File: src/rtl/alu_byte_sequencer.sv
// Issue/collect stage that walks an external 8-bit ALU over a BYTES-wide operation, LSB first.
// Define ALU_BYTE_SEQUENCER_OVF_EN to build signed-overflow detection into rsp_flags[3].
module alu_byte_sequencer #(
    parameter int unsigned BYTES = 2
) (
    input  logic                 clk,
    input  logic                 rst_n,
    input  logic                 req_valid,
    output logic                 req_ready,
    input  logic [2:0]           req_op,
    input  logic [8*BYTES-1:0]   req_a,
    input  logic [8*BYTES-1:0]   req_b,
    output logic                 rsp_valid,
    input  logic                 rsp_ready,
    output logic [8*BYTES-1:0]   rsp_d,
    output logic [7:0]           rsp_flags,
    output logic [7:0]           alu_a,
    output logic [7:0]           alu_b,
    output logic [7:0]           alu_fi,
    output logic [6:0]           alu_op,
    input  logic [7:0]           alu_d,
    input  logic [7:0]           alu_fo
);

    localparam int unsigned W  = 8 * BYTES;
    localparam int unsigned IW = (BYTES > 1) ? $clog2(BYTES) : 1;

    localparam logic [IW-1:0] LastIdx = IW'(BYTES - 1);

    localparam logic [1:0] StIdle = 2'd0;
    localparam logic [1:0] StRun  = 2'd1;
    localparam logic [1:0] StDone = 2'd2;

    localparam logic [2:0] OpAdd = 3'd0;
    localparam logic [2:0] OpAdc = 3'd1;
    localparam logic [2:0] OpSub = 3'd2;
    localparam logic [2:0] OpSbc = 3'd3;
    localparam logic [2:0] OpAnd = 3'd4;
    localparam logic [2:0] OpOr  = 3'd5;
    localparam logic [2:0] OpNot = 3'd6;
    localparam logic [2:0] OpRsv = 3'd7;

    localparam logic [6:0] AluAdd = 7'b0000001;
    localparam logic [6:0] AluSub = 7'b0000010;
    localparam logic [6:0] AluAnd = 7'b0000100;
    localparam logic [6:0] AluOr  = 7'b0001000;
    localparam logic [6:0] AluNot = 7'b0010000;

    logic [1:0]    state_q, state_d;
    logic [2:0]    op_q, op_d;
    logic [W-1:0]  a_q, a_d;
    logic [W-1:0]  b_q, b_d;
    logic [IW-1:0] idx_q, idx_d;
    logic          chain_q, chain_d;
    logic          zero_q, zero_d;
    logic [W-1:0]  res_q, res_d;
    logic [7:0]    flags_q, flags_d;
    logic          carry_q, carry_d;

    logic          is_arith;
    logic          is_sub;
    logic          zero_final;
    logic          ovf_final;
    logic [7:0]    flags_final;

    // Flag bits 7:1 of the ALU are not part of the chaining contract.
    logic unused_fo;
    assign unused_fo = ^alu_fo[7:1];

    assign is_arith = ~op_q[2];
    assign is_sub   = op_q[1];

    assign req_ready = (state_q == StIdle);
    assign rsp_valid = (state_q == StDone);
    assign rsp_d     = res_q;
    assign rsp_flags = flags_q;

    // ALU drive is purely combinational and only active while walking bytes.
    always_comb begin
        alu_a  = 8'h00;
        alu_b  = 8'h00;
        alu_fi = 8'h00;
        alu_op = 7'b0000000;
        if (state_q == StRun) begin
            alu_a  = a_q[{idx_q, 3'b000} +: 8];
            alu_b  = b_q[{idx_q, 3'b000} +: 8];
            alu_fi = {7'b0000000, chain_q};
            unique case (op_q)
                OpAdd, OpAdc: alu_op = AluAdd;
                OpSub, OpSbc: alu_op = AluSub;
                OpAnd:        alu_op = AluAnd;
                OpOr:         alu_op = AluOr;
                OpNot:        alu_op = AluNot;
                default:      alu_op = 7'b0000000;
            endcase
        end
    end

    assign zero_final = zero_q & (alu_d == 8'h00);

`ifdef ALU_BYTE_SEQUENCER_OVF_EN
    // Signed overflow from operand MSBs and the MSB of the last (most significant) byte.
    always_comb begin
        ovf_final = 1'b0;
        if (is_arith) begin
            if (is_sub) begin
                ovf_final = (a_q[W-1] != b_q[W-1]) && (alu_d[7] != a_q[W-1]);
            end else begin
                ovf_final = (a_q[W-1] == b_q[W-1]) && (alu_d[7] != a_q[W-1]);
            end
        end
    end
`else
    assign ovf_final = 1'b0;
    logic unused_sub;
    assign unused_sub = is_sub;
`endif

    always_comb begin
        flags_final    = 8'h00;
        flags_final[0] = is_arith ? alu_fo[0] : carry_q;
        flags_final[1] = zero_final;
        flags_final[2] = ~alu_d[7] & ~zero_final;
        flags_final[3] = ovf_final;
    end

    always_comb begin
        state_d = state_q;
        op_d    = op_q;
        a_d     = a_q;
        b_d     = b_q;
        idx_d   = idx_q;
        chain_d = chain_q;
        zero_d  = zero_q;
        res_d   = res_q;
        flags_d = flags_q;
        carry_d = carry_q;
        unique case (state_q)
            StIdle: begin
                if (req_valid) begin
                    op_d    = req_op;
                    a_d     = req_a;
                    b_d     = req_b;
                    idx_d   = '0;
                    zero_d  = 1'b1;
                    chain_d = ((req_op == OpAdc) || (req_op == OpSbc)) ? carry_q : 1'b0;
                    if (req_op == OpRsv) begin
                        res_d   = '0;
                        flags_d = 8'h82;
                        state_d = StDone;
                    end else begin
                        state_d = StRun;
                    end
                end
            end
            StRun: begin
                res_d[{idx_q, 3'b000} +: 8] = alu_d;
                zero_d = zero_final;
                if (is_arith) begin
                    chain_d = alu_fo[0];
                end
                if (idx_q == LastIdx) begin
                    flags_d = flags_final;
                    if (is_arith) begin
                        carry_d = alu_fo[0];
                    end
                    state_d = StDone;
                end else begin
                    idx_d = idx_q + IW'(1);
                end
            end
            StDone: begin
                if (rsp_ready) begin
                    state_d = StIdle;
                end
            end
            default: state_d = StIdle;
        endcase
    end

    always_ff @(posedge clk or negedge rst_n) begin
        if (!rst_n) begin
            state_q <= StIdle;
            op_q    <= 3'd0;
            a_q     <= '0;
            b_q     <= '0;
            idx_q   <= '0;
            chain_q <= 1'b0;
            zero_q  <= 1'b0;
            res_q   <= '0;
            flags_q <= 8'h00;
            carry_q <= 1'b0;
        end else begin
            state_q <= state_d;
            op_q    <= op_d;
            a_q     <= a_d;
            b_q     <= b_d;
            idx_q   <= idx_d;
            chain_q <= chain_d;
            zero_q  <= zero_d;
            res_q   <= res_d;
            flags_q <= flags_d;
            carry_q <= carry_d;
        end
    end

endmodule

File: config.mk
export PLATFORM = asap7
export DESIGN_NAME = alu_byte_sequencer
export DESIGN_NICKNAME = d
export VERILOG_FILES = /design/src/rtl/alu_byte_sequencer.sv
export SDC_FILE = /design/constraint.sdc
export NUM_CORES = 1
export LEC_CHECK = 0
export BUFFER_PORTS_ARGS = -buffer_cell BUFx3_ASAP7_75t_R
export CAP_MARGIN = 25
export CELL_PAD_IN_SITES_DETAIL_PLACEMENT = 0
export CELL_PAD_IN_SITES_GLOBAL_PLACEMENT = 2
export CORE_ASPECT_RATIO = 1.2
export CORE_UTILIZATION = 30
export CORNER = TC
export DETAILED_ROUTE_END_ITERATION = 10
export GPL_TIMING_DRIVEN = 0
export PLACE_DENSITY_LB_ADDON = 0.15
export SYNTH_ARGS = -nofsm -noshare
export SYNTH_HDL_FRONTEND = slang
export SYNTH_SLANG_ARGS = --single-unit
File: constraint.sdc
# times in ps, capacitances in fF
create_clock -name clk -period 250 [get_ports clk]
set_input_delay 62.5 -clock clk [delete_from_list [all_inputs] [get_ports clk]]
set_output_delay 62.5 -clock clk [all_outputs]
set_load 1 [all_outputs]
**Word level (Yosys, flattened, before mapping)**

Cells that the tools add are included.

- Add/subtract/negate cells: 2
- Equality and inequality tests: 16
- Shift operators: 4
- Muxes and demuxes: 28
- Bitwise gates (word level): 4
- Reductions and logical operators: 14

Operator list:

| cell | number |
|---|---|
| two-way mux 8 bit | 5 |
| two-way mux 16 bit | 2 |
| case mux 16 bit (2 select lines) | 1 |
| variable part select 16 x 5 -> 8 bit | 2 |
| case mux 5 bit (5 select lines) | 1 |
| bitwise mux 16 bit | 1 |
| case mux 8 bit (2 select lines) | 1 |
| variable shift 8 x 6 -> 16 bit, first input constant | 1 |
| variable part select 8 x 6 -> 16 bit | 1 |
| == test 3 bit, second input constant | 4 |
| == test 3 x 2 -> 1 bit, second input constant | 3 |
| AND reduction 3 bit | 3 |
| zero test 8 bit | 1 |
| two-way mux 1 bit | 8 |
| two-way mux 2 bit | 4 |
| == test 3 x 1 -> 1 bit, second input constant | 2 |
| != test 2 bit, second input constant | 3 |
| negation 4 -> 6 bit | 1 |
| case mux 1 bit (2 select lines) | 3 |
| case mux 2 bit (3 select lines) | 1 |
| AND reduction 2 bit | 3 |
| two-way mux 5 bit | 1 |
| != test 2 x 1 -> 1 bit, second input constant | 2 |
| AND reduction 4 bit | 1 |
| other kinds (10) | 13 |

- Bits in registers: 65
- Bits of input ports: 55
- Output and inout bits: 57
- Word-level logic and storage cells: 78

**Depth between registers and ports, before layout**

Gate-level depths: netlist of the first run.

- Word-level depth: 6
- Gate-level depth with buffers: 6
- Gate-level depth less buffers: 4

**Worst setup path before layout of the first run**

Ideal clock, no wire load.

- Kind: reg-to-output
- Start point: reg state_q[0]
- End point: out alu_b[0]
- Arrival time: 203.0 ps
- Data required time: 187.5 ps
- Path slack: -15.5 ps
- Stages on the path, launching flop included: 5
- Path buffers: 1
- Path through: DFFASRHQNx1 INVx1 AND2x4 BUFx2 OA211x2

- Cells in the longest elaborated chain, start to end: 2

Ends and longest elaborated chain:

| item | RTL line | source |
|---|---|---|
| start: declaration | 49 | `logic [1:0] state_q, state_d;` |
| start signal: assignment | 183 | `state_q <= StIdle;` |
| start signal: assignment | 194 | `state_q <= state_d;` |
| == test 2 x 1 -> 1 bit | 84 | `if (state_q == StRun) begin` |
| two-way mux 8 bit | 84 |  |
| end: declaration | 18 | `output logic [7:0] alu_b,` |

No other way between the ends.

**Final worst setup path of the first run**

- Start point: reg state_q[1]
- End point: out alu_a[7]

- Cells in the longest elaborated chain, start to end: 2

Ends and longest elaborated chain:

| item | RTL line | source |
|---|---|---|
| == test 2 x 1 -> 1 bit | 84 |  |
| two-way mux 8 bit | 84 |  |
| end: declaration | 17 | `output logic [7:0] alu_a,` |

No other way between the ends.

==> results of run 1 <==
-- layer usage --
layer / share of wire, % / vias up / GRT usage, %
M2: 36 / 1898 / 14.0
M6: 0 / 0 / 0
M7: 0 / - / 0
M5: 5.8 / 0 / 3.18
M3: 50 / 201 / 13.7
M1: - / 1319 / -
M4: 8.1 / 68 / 2.26
-- where the power goes --
part | internal [mW] | total [mW] | leakage, nW | switching [mW]
combinational | 0.542 | 0.971 | 36.9 | 0.429
sequential | 0.480 | 0.552 | 10.3 | 0.0723
clock | 0.103 | 0.216 | 2.05 | 0.113
-- metrics by stage --
stage | total power, mW | setup WS, ps | instance area [sq um]
detailed placement | 1.36 | -39.5 | 57.8
floorplan | 1.12 | 0.862 | 47.1
CTS | 1.66 | -72.1 | 61.4
global route | 1.81 | -79.2 | 63.7
finish | 1.74 | -70.0 | 63.7
global placement | 1.36 | -40.3 | 57.8
-- area by class of cell --
class	instances	area (sq um)
fill	815	78.3
sequential	61	23.1
multi-input combinational	165	16.3
timing repair buffer	115	11.0
buffer	32	3.70
tie	74	3.24
tap	96	2.80
inverter	43	1.91
clock buffer	11	1.30
clock inverter	5	0.394
-- cells by family after synthesis --
group / after synthesis / synth area share [%]
flip-flops: 61 / 52.7
other: 2 / 0.200
buffers and inverters: 75 / 10.7
AND/OR/NAND/NOR: 81 / 16.6
AO/OA/AOI/OAI: 83 / 19.7
-- registers in the layout (all words and copies together), names as in the netlist --
signal and flops:
op_q 3, rsp_flags 4, zero_q 1, rsp_d 16, b_q 16, carry_q 1, state_q 2, a_q 16
idx_q 1, chain_q 1
-- worst max-delay path, stage by stage, from the launching register on --
cell	delay (ps)
DFFASRHQNx1	68
BUFx6f	25
AND2x4	24
BUFx6f	22
OA211x2	36
BUFx3	20
-- cell usage in the layout, fill, tap and decap left out, types with 16 or more instances in the layout --
master and instances:
AND2x2 21, DFFASRHQNx1 61, AO21x1 38, NAND2x1 17, TIEHIx1 61, BUFx2 18, OA211x2 16, BUFx3 107
AO32x1 18, NOR2x1 21, INVx1 41
-- timing repair --
item	CTS	global route
pin swaps	10	6
endpoints found under the setup margin	24	80
cloned	2	5
setup buffers	13	5
gates resized for setup	21	28
-- worst max path at each step --
| stage | from | endpoint | slack (ps) | depth (start not counted) |
|---|---|---|---|---|
| 2_1_floorplan | state_q[0] | alu_a[0] | 0.9 | 4 |
| 3_3_place_gp | state_q[0] | alu_a[7] | -40 | 5 |
| 3_5_place_dp | state_q[0] | alu_a[7] | -40 | 5 |
| 4_1_cts | state_q[1] | alu_a[7] | -72 | 5 |
| 5_1_grt | state_q[1] | alu_a[7] | -79 | 5 |
| 6_report | state_q[1] | alu_a[7] | -70 | 5 |
==> summary.txt, run 1 <==
Routing
  – Post-DRT Antenna Nets: 0
  – M4 wire len: 92 microns
  – DR WL/cell: 1.88 microns
  – Total routed wirelength: 1130 microns
  – Via count of the routed design: 3,486
  – Initial DRC count: 80
  – DRC Markers: 0
  – M3 wire len: 560 microns
  – Routed length on M2: 411 microns
  – Vias per cell: 5.79
  – First-pass iteration count of the detailed router: 2

Status
  – Outcome: finished with violations
  – Failing checks: setup timing

Clock network
  – CTS tree: built
  – Hold Buf Count CTS: 0
  – Clock sinks: 61
  – Total CTS buffers: 9
  – Clk Latency, worst-skew pair: 61 ps
  – CTS root buffer: BUFx4
  – Clock Path Buffers: 2
  – Worst-path clk slew: 23 ps
  – H-tree levels: 3

Timing
  – Slew Limit Headroom: 41.1%
  – Worst slew pin tran: 188 ps
  – Final Setup Violations: 70
  – RSZ-0062 raised after global routing: yes
  – Setup TNS: -2254 ps
  – Final Worst Setup Slack: -70.0 ps
  – Slew Viols, Final: 0
  – Layout Skew: 3.35 ps
  – Tcrit/Tclk final: 128%
  – Final Hold Fails: 0
  – Hold_ws: 16.8 ps
  – Final min period: 320 ps
  – FMAX: 3.12 GHz

Synthesis
  – Most common cell in the netlist: DFFASRHQNx1
  – Top_reg_cell synth: DFFASRHQNx1
  – Fraction of registers with async set/reset: 100%
  – Cell variety after synth: 30
  – Synth Register Bits: 61
  – Mean Syn Cell Area: 0.145 sq um
  – Top cells by count, synth: DFFASRHQNx1, INVx1, AO21x1
  – Ranking of synthesized cells by area: DFFASRHQNx1, AO21x1, AO32x1
  – Synth top area share: 52.7%
  – Register area share after synthesis: 52.7%
  – Ys Warns: 1
  – Cell taking the most area after synthesis: DFFASRHQNx1
  – Netlist Area Pre-Place: 43.8 sq um
  – Cell count after synthesis: 302

Setup path
  – R2R depth: 9
  – Startpoint types: flop
  – Worst reg2reg path startpoint: state_q[1]
  – Worst setup EP type: output port
  – Crit path kind: flop to output port
  – WP data required: 188 ps
  – Slack of the worst reg-to-reg path: -27 ps
  – RR Endpoint: chain_q
  – CP arrival: 258 ps
  – Max FO, Critical Path: 7

Placement
  – Placed cells: 561
  – IO buf count: 91
  – GP Congestion: 0.501
  – Hpwl dp: 787 microns

Hold path
  – Worst Hold Path Cells: 2
  – Hold Crit Endpoint: a_q[0]
  – HP Start: req_a[0]
  – Hold Crit Class: input port to flop

Cells and area
  – Nets@finish: 556
  – Syn-to-layout area delta: 45.4%
  – Diodes inserted: 0
  – Final core utilization: 44.9%
  – Layout Cells excl Fill: 602
  – Share of cells above drive strength 1: 42.3%

Die
  – Die X: 13.0 microns
  – IO Count: 112
  – Die ar.: 199 sq um
  – Core region area: 142 sq um
  – Chip height: 15.2 microns
  – Initial Util: 30.9%
  – Row count: 48

Power
  – PwrDens: 27,300 nW/um^2
  – Max rail drop VDD: 9.66 mV
  – Leak: 49.3 nW

GRT
  – Gr usage total: 6.76%
  – Largest net degree at the start of global routing: 62
  – Vias in the first global route: 3,360
  – Global-route wire length before repair: 1640 microns
  – Total grt overflow: 0

Job
  – Max Cap Viol: 0
Power figures use the tool's default switching activity.
==> run 2, diff against run 1 <==
--- a/config.mk
+++ b/config.mk
@@ -9,7 +9,6 @@
 export CAP_MARGIN = 25
 export CELL_PAD_IN_SITES_DETAIL_PLACEMENT = 0
 export CELL_PAD_IN_SITES_GLOBAL_PLACEMENT = 2
-export CORE_ASPECT_RATIO = 1.2
 export CORE_UTILIZATION = 30
 export CORNER = TC
 export DETAILED_ROUTE_END_ITERATION = 10
==> run 2 against run 1 <==
- the run still ends with setup timing unresolved
- maximum frequency about the same
- setup slack worse by 0.21 ps
- clock-buffer cell count increased by 4
- via count grew 0.69%
- largest power group unchanged
- sequential power about the same
- wire length rose by 2.9%
- flip-flop and latch count unchanged
- power up 1.8%
- critical path depth unchanged
- register-to-register slack worse by 2 ps
==> summary.txt, run 2 (same netlist as run 1, synthesis figures left out) <==
Setup path
  – WP data required: 188 ps (about the same)
  – Worst reg2reg path startpoint: state_q[1]
  – Critical path depth: 5 (unchanged)
  – Worst setup endpoint: alu_a[7]
  – Most used cell, CP: BUFx6f
  – Startpoint types: flop
  – CP arrival: 258 ps (about the same)
  – Slowest-stage cell, CP: DFFASRHQNx1
  – Worst Path Buf+Inv: 3 (unchanged)
  – R2R depth: 9 (unchanged)
  – Worst setup EP type: output port
  – Max FO, Critical Path: 6 (-1)
  – Critical path cell sequence: BUFx6f, AND2x4, BUFx6f, OA211x2, BUFx3
  – Delay-heaviest family, CP: flip-flops
  – Crit path kind: flop to output port
  – Worst setup path startpoint: state_q[1]
  – Slack of the worst reg-to-reg path: -28 ps (-2 ps)
  – Largest stage delay, worst path: 68 ps (about the same)
  – RR Endpoint: b_q[6]

Placement
  – Hpwl dp: 778 microns (-1.1%)
  – Dpl ws: -38.5 ps (+1.03 ps)
  – Placed cells: 553 (-1.4%)
  – IO buf count: 91 (unchanged)
  – GP Congestion: 0.508 (+1.3%)

Routing
  – DRC Markers: 0 (unchanged)
  – Post-DRT Antenna Nets: 0 (unchanged)
  – M4 wire len: 90 microns (-2.2%)
  – Via count of the routed design: 3,510 (+0.69%)
  – Total routed wirelength: 1160 microns (+2.9%)
  – First-pass iteration count of the detailed router: 3 (+1)
  – Vias per cell: 5.92 (+2.2%)
  – DR WL/cell: 1.96 microns (+4.5%)
  – M3 wire len: 559 microns (-0.18%)
  – Routed length on M2: 449 microns (+9.2%)
  – Initial DRC count: 81 (+1.3%)

Clock network
  – CTS root buffer: BUFx4
  – Total CTS buffers: 9 (unchanged)
  – CTS tree: built
  – Clock sinks: 61 (unchanged)
  – Clk Latency, worst-skew pair: 62 ps (about the same)
  – Hold Buf Count CTS: 0 (unchanged)
  – H-tree levels: 3 (unchanged)
  – Clock Path Buffers: 2 (unchanged)
  – Worst-path clk slew: 21 ps (about the same)

Die
  – Die ar.: 198 sq um (-0.10%)
  – IO Count: 112 (unchanged)
  – Core region area: 143 sq um (+0.70%)
  – Row count: 44 (-8.3%)
  – Chip height: 14.1 microns (-7.6%)
  – Die X: 14.1 microns (+8.1%)
  – Initial Util: 30.6% (-0.21 points)

GRT
  – Gr usage total: 7.02% (+0.26 points)
  – Total grt overflow: 0 (unchanged)
  – Global-route wire length before repair: 1660 microns (+1.1%)
  – Vias in the first global route: 3,360 (unchanged)
  – Largest net degree at the start of global routing: 62 (unchanged)

Job
  – Max Cap Viol: 0 (unchanged)

Timing
  – Final Worst Setup Slack: -70.3 ps (-0.205 ps)
  – RSZ-0062 raised after global routing: yes
  – Slew Viols, Final: 0 (unchanged)
  – FMAX: 3.12 GHz (about the same)
  – Final min period: 320 ps (+0.205 ps)
  – Slew Limit Headroom: 39.7% (-1.4 points)
  – Hold_ws: 16.4 ps (-0.377 ps)
  – Final Hold Fails: 0 (unchanged)
  – Tcrit/Tclk final: 128% (about the same)
  – Layout Skew: 3.33 ps (-0.0147 ps)
  – Final Setup Violations: 70 (unchanged)
  – Worst slew pin tran: 193 ps (+4.43 ps)

Hold path
  – Worst Hold Path Cells: 2 (unchanged)
  – Hold Crit Class: input port to flop

Cells and area
  – Diodes inserted: 0 (unchanged)
  – Leading cell type in the layout, fill and taps excluded: BUFx3
  – Most frequent cells in the layout: BUFx3, DFFASRHQNx1, TIEHIx1
  – Layout Cells excl Fill: 593 (-1.5%)
  – Share of cells above drive strength 1: 41.8% (-0.51 points)
  – Syn-to-layout area delta: 45.6%
  – Nets@finish: 555 (-0.18%)

Status
  – Outcome: finished with violations
  – Failing checks: setup timing

Power
  – Leak: 50.1 nW (+1.6%)
  – Max rail drop VDD: 5.63 mV (-42%)
  – PwrDens: 27,700 nW/um^2 (+1.6%)
## run 2: timing repair
item / CTS / global route
endpoints found under the hold margin: 0 / 0
pin swaps: 11 / 2
gates cloned: 2 / 6
setup buffers: 11 / 5
endpoints found under the setup margin: 24 / 79
gates resized for setup: 20 / 30
## run 2: layout make-up
| type | instances | area, sq um |
|---|---|---|
| multi-input cells | 165 | 16.2 |
| tie cells | 74 | 3.24 |
| clock buffers | 15 | 1.85 |
| fillers | 818 | 79.2 |
| clock inverters | 1 | 0.102 |
| repair buffers | 114 | 11.0 |
| plain buffers | 32 | 3.85 |
| inverters | 43 | 1.91 |
| well taps | 88 | 2.57 |
| flip-flops and latches | 61 | 23.1 |
## run 2: worst min path at each step
| stage | startpoint | slack, ps | to |
|---|---|---|---|
| finish | req_a[5] | 16 | a_q[5] |
| detailed placement | rsp_flags[1] | 61 | rsp_flags[1] |
| global route | req_a[0] | 12 | a_q[0] |
| global placement | rsp_flags[1] | 61 | rsp_flags[1] |
| CTS | req_a[0] | 14 | a_q[0] |
| floorplan | rst_n | 41 | a_q[0] |
## run 2: where the power goes
part           internal (mW)  switching (mW)  total, mW
Sequential             0.480          0.0714      0.551
Clock                  0.138           0.107      0.245
Combinational          0.543           0.431      0.974
Total                   1.16           0.610       1.77
## run 2: layer usage
layer	GRT usage [%]	part of all wire, %	up-vias
M1	-	-	1317
M2	14.5	39	1937
M3	13.8	48	189
M4	2.73	7.7	67
M5	3.44	5.4	0
M6	0	0	0
M7	0	0	-
## run 2: through the flow
step	setup TNS [ps]	instance area, sq um	total power [mW]	util (%)
floorplan	0	47.1	1.12	-
global placement	-665	57.6	1.36	40.3
detailed placement	-655	57.6	1.37	40.3
CTS	-2311	61.2	1.68	42.8
global route	-2813	63.8	1.84	44.6
finish	-2321	63.8	1.77	44.6
==> run 3, diff against run 2 <==
--- a/config.mk
+++ b/config.mk
@@ -12,8 +12,9 @@
 export CORE_UTILIZATION = 30
 export CORNER = TC
 export DETAILED_ROUTE_END_ITERATION = 10
-export GPL_TIMING_DRIVEN = 0
+export GPL_TIMING_DRIVEN = 1
 export PLACE_DENSITY_LB_ADDON = 0.15
+export RECOVER_POWER = 25
 export SYNTH_ARGS = -nofsm -noshare
 export SYNTH_HDL_FRONTEND = slang
 export SYNTH_SLANG_ARGS = --single-unit
==> run 3 against run 2 <==
- wire length fell by 5.2%
- the flow still finishes with violations (setup timing)
- first-iteration DRC count fell by 25%
- sequential share of layout area rose by 1.3 points
- maximum frequency rose by 4.7%
- critical endpoint is now alu_a[3]
- via count fell by 2.7%
==> summary.txt, run 3 (same netlist as run 1, synthesis figures left out) <==
Timing
  – Final min period: 306 ps (-14.3 ps)
  – Slew Limit Headroom: 58.7% (+19 points)
  – Final Hold Fails: 0 (unchanged)
  – RSZ-0062 raised after global routing: yes
  – Worst slew pin tran: 132 ps (-60.7 ps)
  – Layout Skew: 3.01 ps (-0.322 ps)
  – Final Worst Setup Slack: -55.9 ps (+14.3 ps)
  – Final Setup Violations: 36 (-49%)
  – Tcrit/Tclk final: 122% (-5.7 points)
  – FMAX: 3.27 GHz (+4.7%)
  – Slew Viols, Final: 0 (unchanged)

Clock network
  – Worst-path clk slew: 21 ps (about the same)
  – CTS tree: built
  – Clock Path Buffers: 2 (unchanged)
  – Hold Buf Count CTS: 0 (unchanged)
  – H-tree levels: 3 (unchanged)
  – Clk Latency, worst-skew pair: 62 ps (about the same)
  – CTS root buffer: BUFx4
  – Clock sinks: 61 (unchanged)
  – Total CTS buffers: 9 (unchanged)

Cells and area
  – Leading cell type in the layout, fill and taps excluded: BUFx3
  – Nets@finish: 534 (-3.8%)
  – Most frequent cells in the layout: BUFx3, DFFASRHQNx1, TIEHIx1
  – Final core utilization: 43.1% (-1.5 points)
  – Diodes inserted: 0 (unchanged)
  – Syn-to-layout area delta: 40.6%
  – Share of cells above drive strength 1: 39.5% (-2.3 points)

Placement
  – Hpwl dp: 723 microns (-7.0%)
  – GP Congestion: 0.525 (+3.5%)
  – IO buf count: 91 (unchanged)
  – Dpl ws: 3.09 ps (+41.6 ps)

Power
  – Leak: 45.8 nW (-8.4%)
  – Max rail drop VDD: 4.74 mV (-16%)
  – PwrDens: 27,800 nW/um^2 (+0.38%)

Setup path
  – Worst Path Buf+Inv: 2 (-1)
  – Crit path kind: flop to output port
  – Worst reg2reg path startpoint: state_q[1]
  – Largest stage delay, worst path: 64 ps (-4 ps)
  – CP arrival: 243 ps (-14 ps)
  – Slowest-stage cell, CP: DFFASRHQNx1
  – Slack of the worst reg-to-reg path: -2 ps (+26 ps)
  – Max FO, Critical Path: 22 (+16)
  – R2R depth: 8 (-1)
  – Critical path depth: 4 (-1)
  – WP data required: 188 ps (about the same)
  – Startpoint types: flop
  – Critical path cell sequence: BUFx10, NAND2x1, OA211x2, BUFx3
  – RR Endpoint: a_q[3]
  – Delay-heaviest family, CP: flip-flops
  – Worst setup EP type: output port

Die
  – Die X: 14.1 microns (unchanged)
  – Initial Util: 30.6% (unchanged)
  – IO Count: 112 (unchanged)
  – Chip height: 14.1 microns (unchanged)
  – Die ar.: 198 sq um (unchanged)
  – Core region area: 143 sq um (unchanged)
  – Row count: 44 (unchanged)

Status
  – Failing checks: setup timing
  – Outcome: finished with violations

Routing
  – Initial DRC count: 61 (-25%)
  – First-pass iteration count of the detailed router: 4 (+1)
  – M3 wire len: 514 microns (-8.1%)
  – Post-DRT Antenna Nets: 0 (unchanged)
  – Vias per cell: 5.97 (+0.87%)
  – DR WL/cell: 1.93 microns (-1.7%)
  – DRC Markers: 0 (unchanged)
  – Via count of the routed design: 3,415 (-2.7%)
  – Routed length on M2: 431 microns (-4.0%)
  – M4 wire len: 93 microns (+3.3%)
  – Total routed wirelength: 1100 microns (-5.2%)

GRT
  – Total grt overflow: 0 (unchanged)
  – Vias in the first global route: 3,166 (-5.8%)
  – Largest net degree at the start of global routing: 45 (-27%)
  – Gr usage total: 6.67% (-0.35 points)
  – Global-route wire length before repair: 1610 microns (-3.1%)

Hold path
  – HP Start: req_a[1]
  – Hold Crit Endpoint: a_q[1]
  – Worst Hold Path Cells: 2 (unchanged)
  – Hold Crit Class: input port to flop

Job
  – Max Cap Viol: 0 (unchanged)
-- run 3: cell count changes in the layout (fill, tap and decap cells not counted), moves of 2 or more --
cell / change
BUFx2: -18
BUFx12f: -5
BUFx4f: -3
BUFx3: +2
-- run 3: worst max path at each step --
stage / from / to / slack (ps)
after floorplan: state_q[0] / alu_a[0] / 0.9
after global routing: state_q[0] / alu_b[3] / -67
after CTS: state_q[0] / alu_b[3] / -60
after global placement: idx_q / rsp_d[6] / 7
after detailed placement: idx_q / rsp_d[4] / 3
final: idx_q / alu_a[3] / -56
-- run 3: per-layer routing --
layer	up-vias	share of wire, %	GRT usage [%]
M1	1275	-	-
M4	69	8.4	2.87
M3	183	47	12.3
M5	0	5.7	3.51
M2	1888	39	14.3
M7	-	0	0
M6	0	0	0
-- run 3: what timing repair did --
| item | in CTS | in global routing |
|---|---|---|
| pin swaps | 1 | 8 |
| setup buffers | 6 | 4 |
| cloned | 2 | 5 |
| resized for setup | 9 | 18 |
| setup endpoints to repair | 24 | 50 |
-- run 3: stage by stage --
step	area, sq um	power, mW	hold WS [ps]	cells	setup TNS [ps]
4_1_cts	60.0	1.66	5.22	563	-1255
5_1_grt	61.7	1.79	11.1	572	-1586
3_3_place_gp	56.7	1.35	60.6	539	0
6_report	61.7	1.72	16.7	572	-1197
2_1_floorplan	47.1	1.12	41.3	374	0
3_5_place_dp	56.7	1.35	61.6	539	0
-- run 3: where the power goes --
| part | internal (mW) | switching, mW | leakage (nW) |
|---|---|---|---|
| Combinational | 0.498 | 0.413 | 32.8 |
| Sequential | 0.480 | 0.0739 | 10.3 |
| Clock | 0.147 | 0.105 | 2.64 |
| Total | 1.12 | 0.592 | 45.8 |
-- run 3: final cells by class --
cell class / instances / area [sq um]
fill: 740 / 81.4
sequential: 61 / 23.1
multi-input combinational: 166 / 16.5
timing repair buffer: 124 / 12.3
tie: 74 / 3.24
tap: 88 / 2.57
clock buffer: 15 / 1.95
inverter: 43 / 1.92
clock inverter: 1 / 0.0875
-- run 3: worst register-to-register path, stage by stage, from the launching register on --
cell         delay (ps)
DFFASRHQNx1          62
BUFx6f               25
BUFx3                24
BUFx3                20
AND3x4               33
BUFx12f              25
BUFx12f              22
NOR2x1                9
AO21x1               16
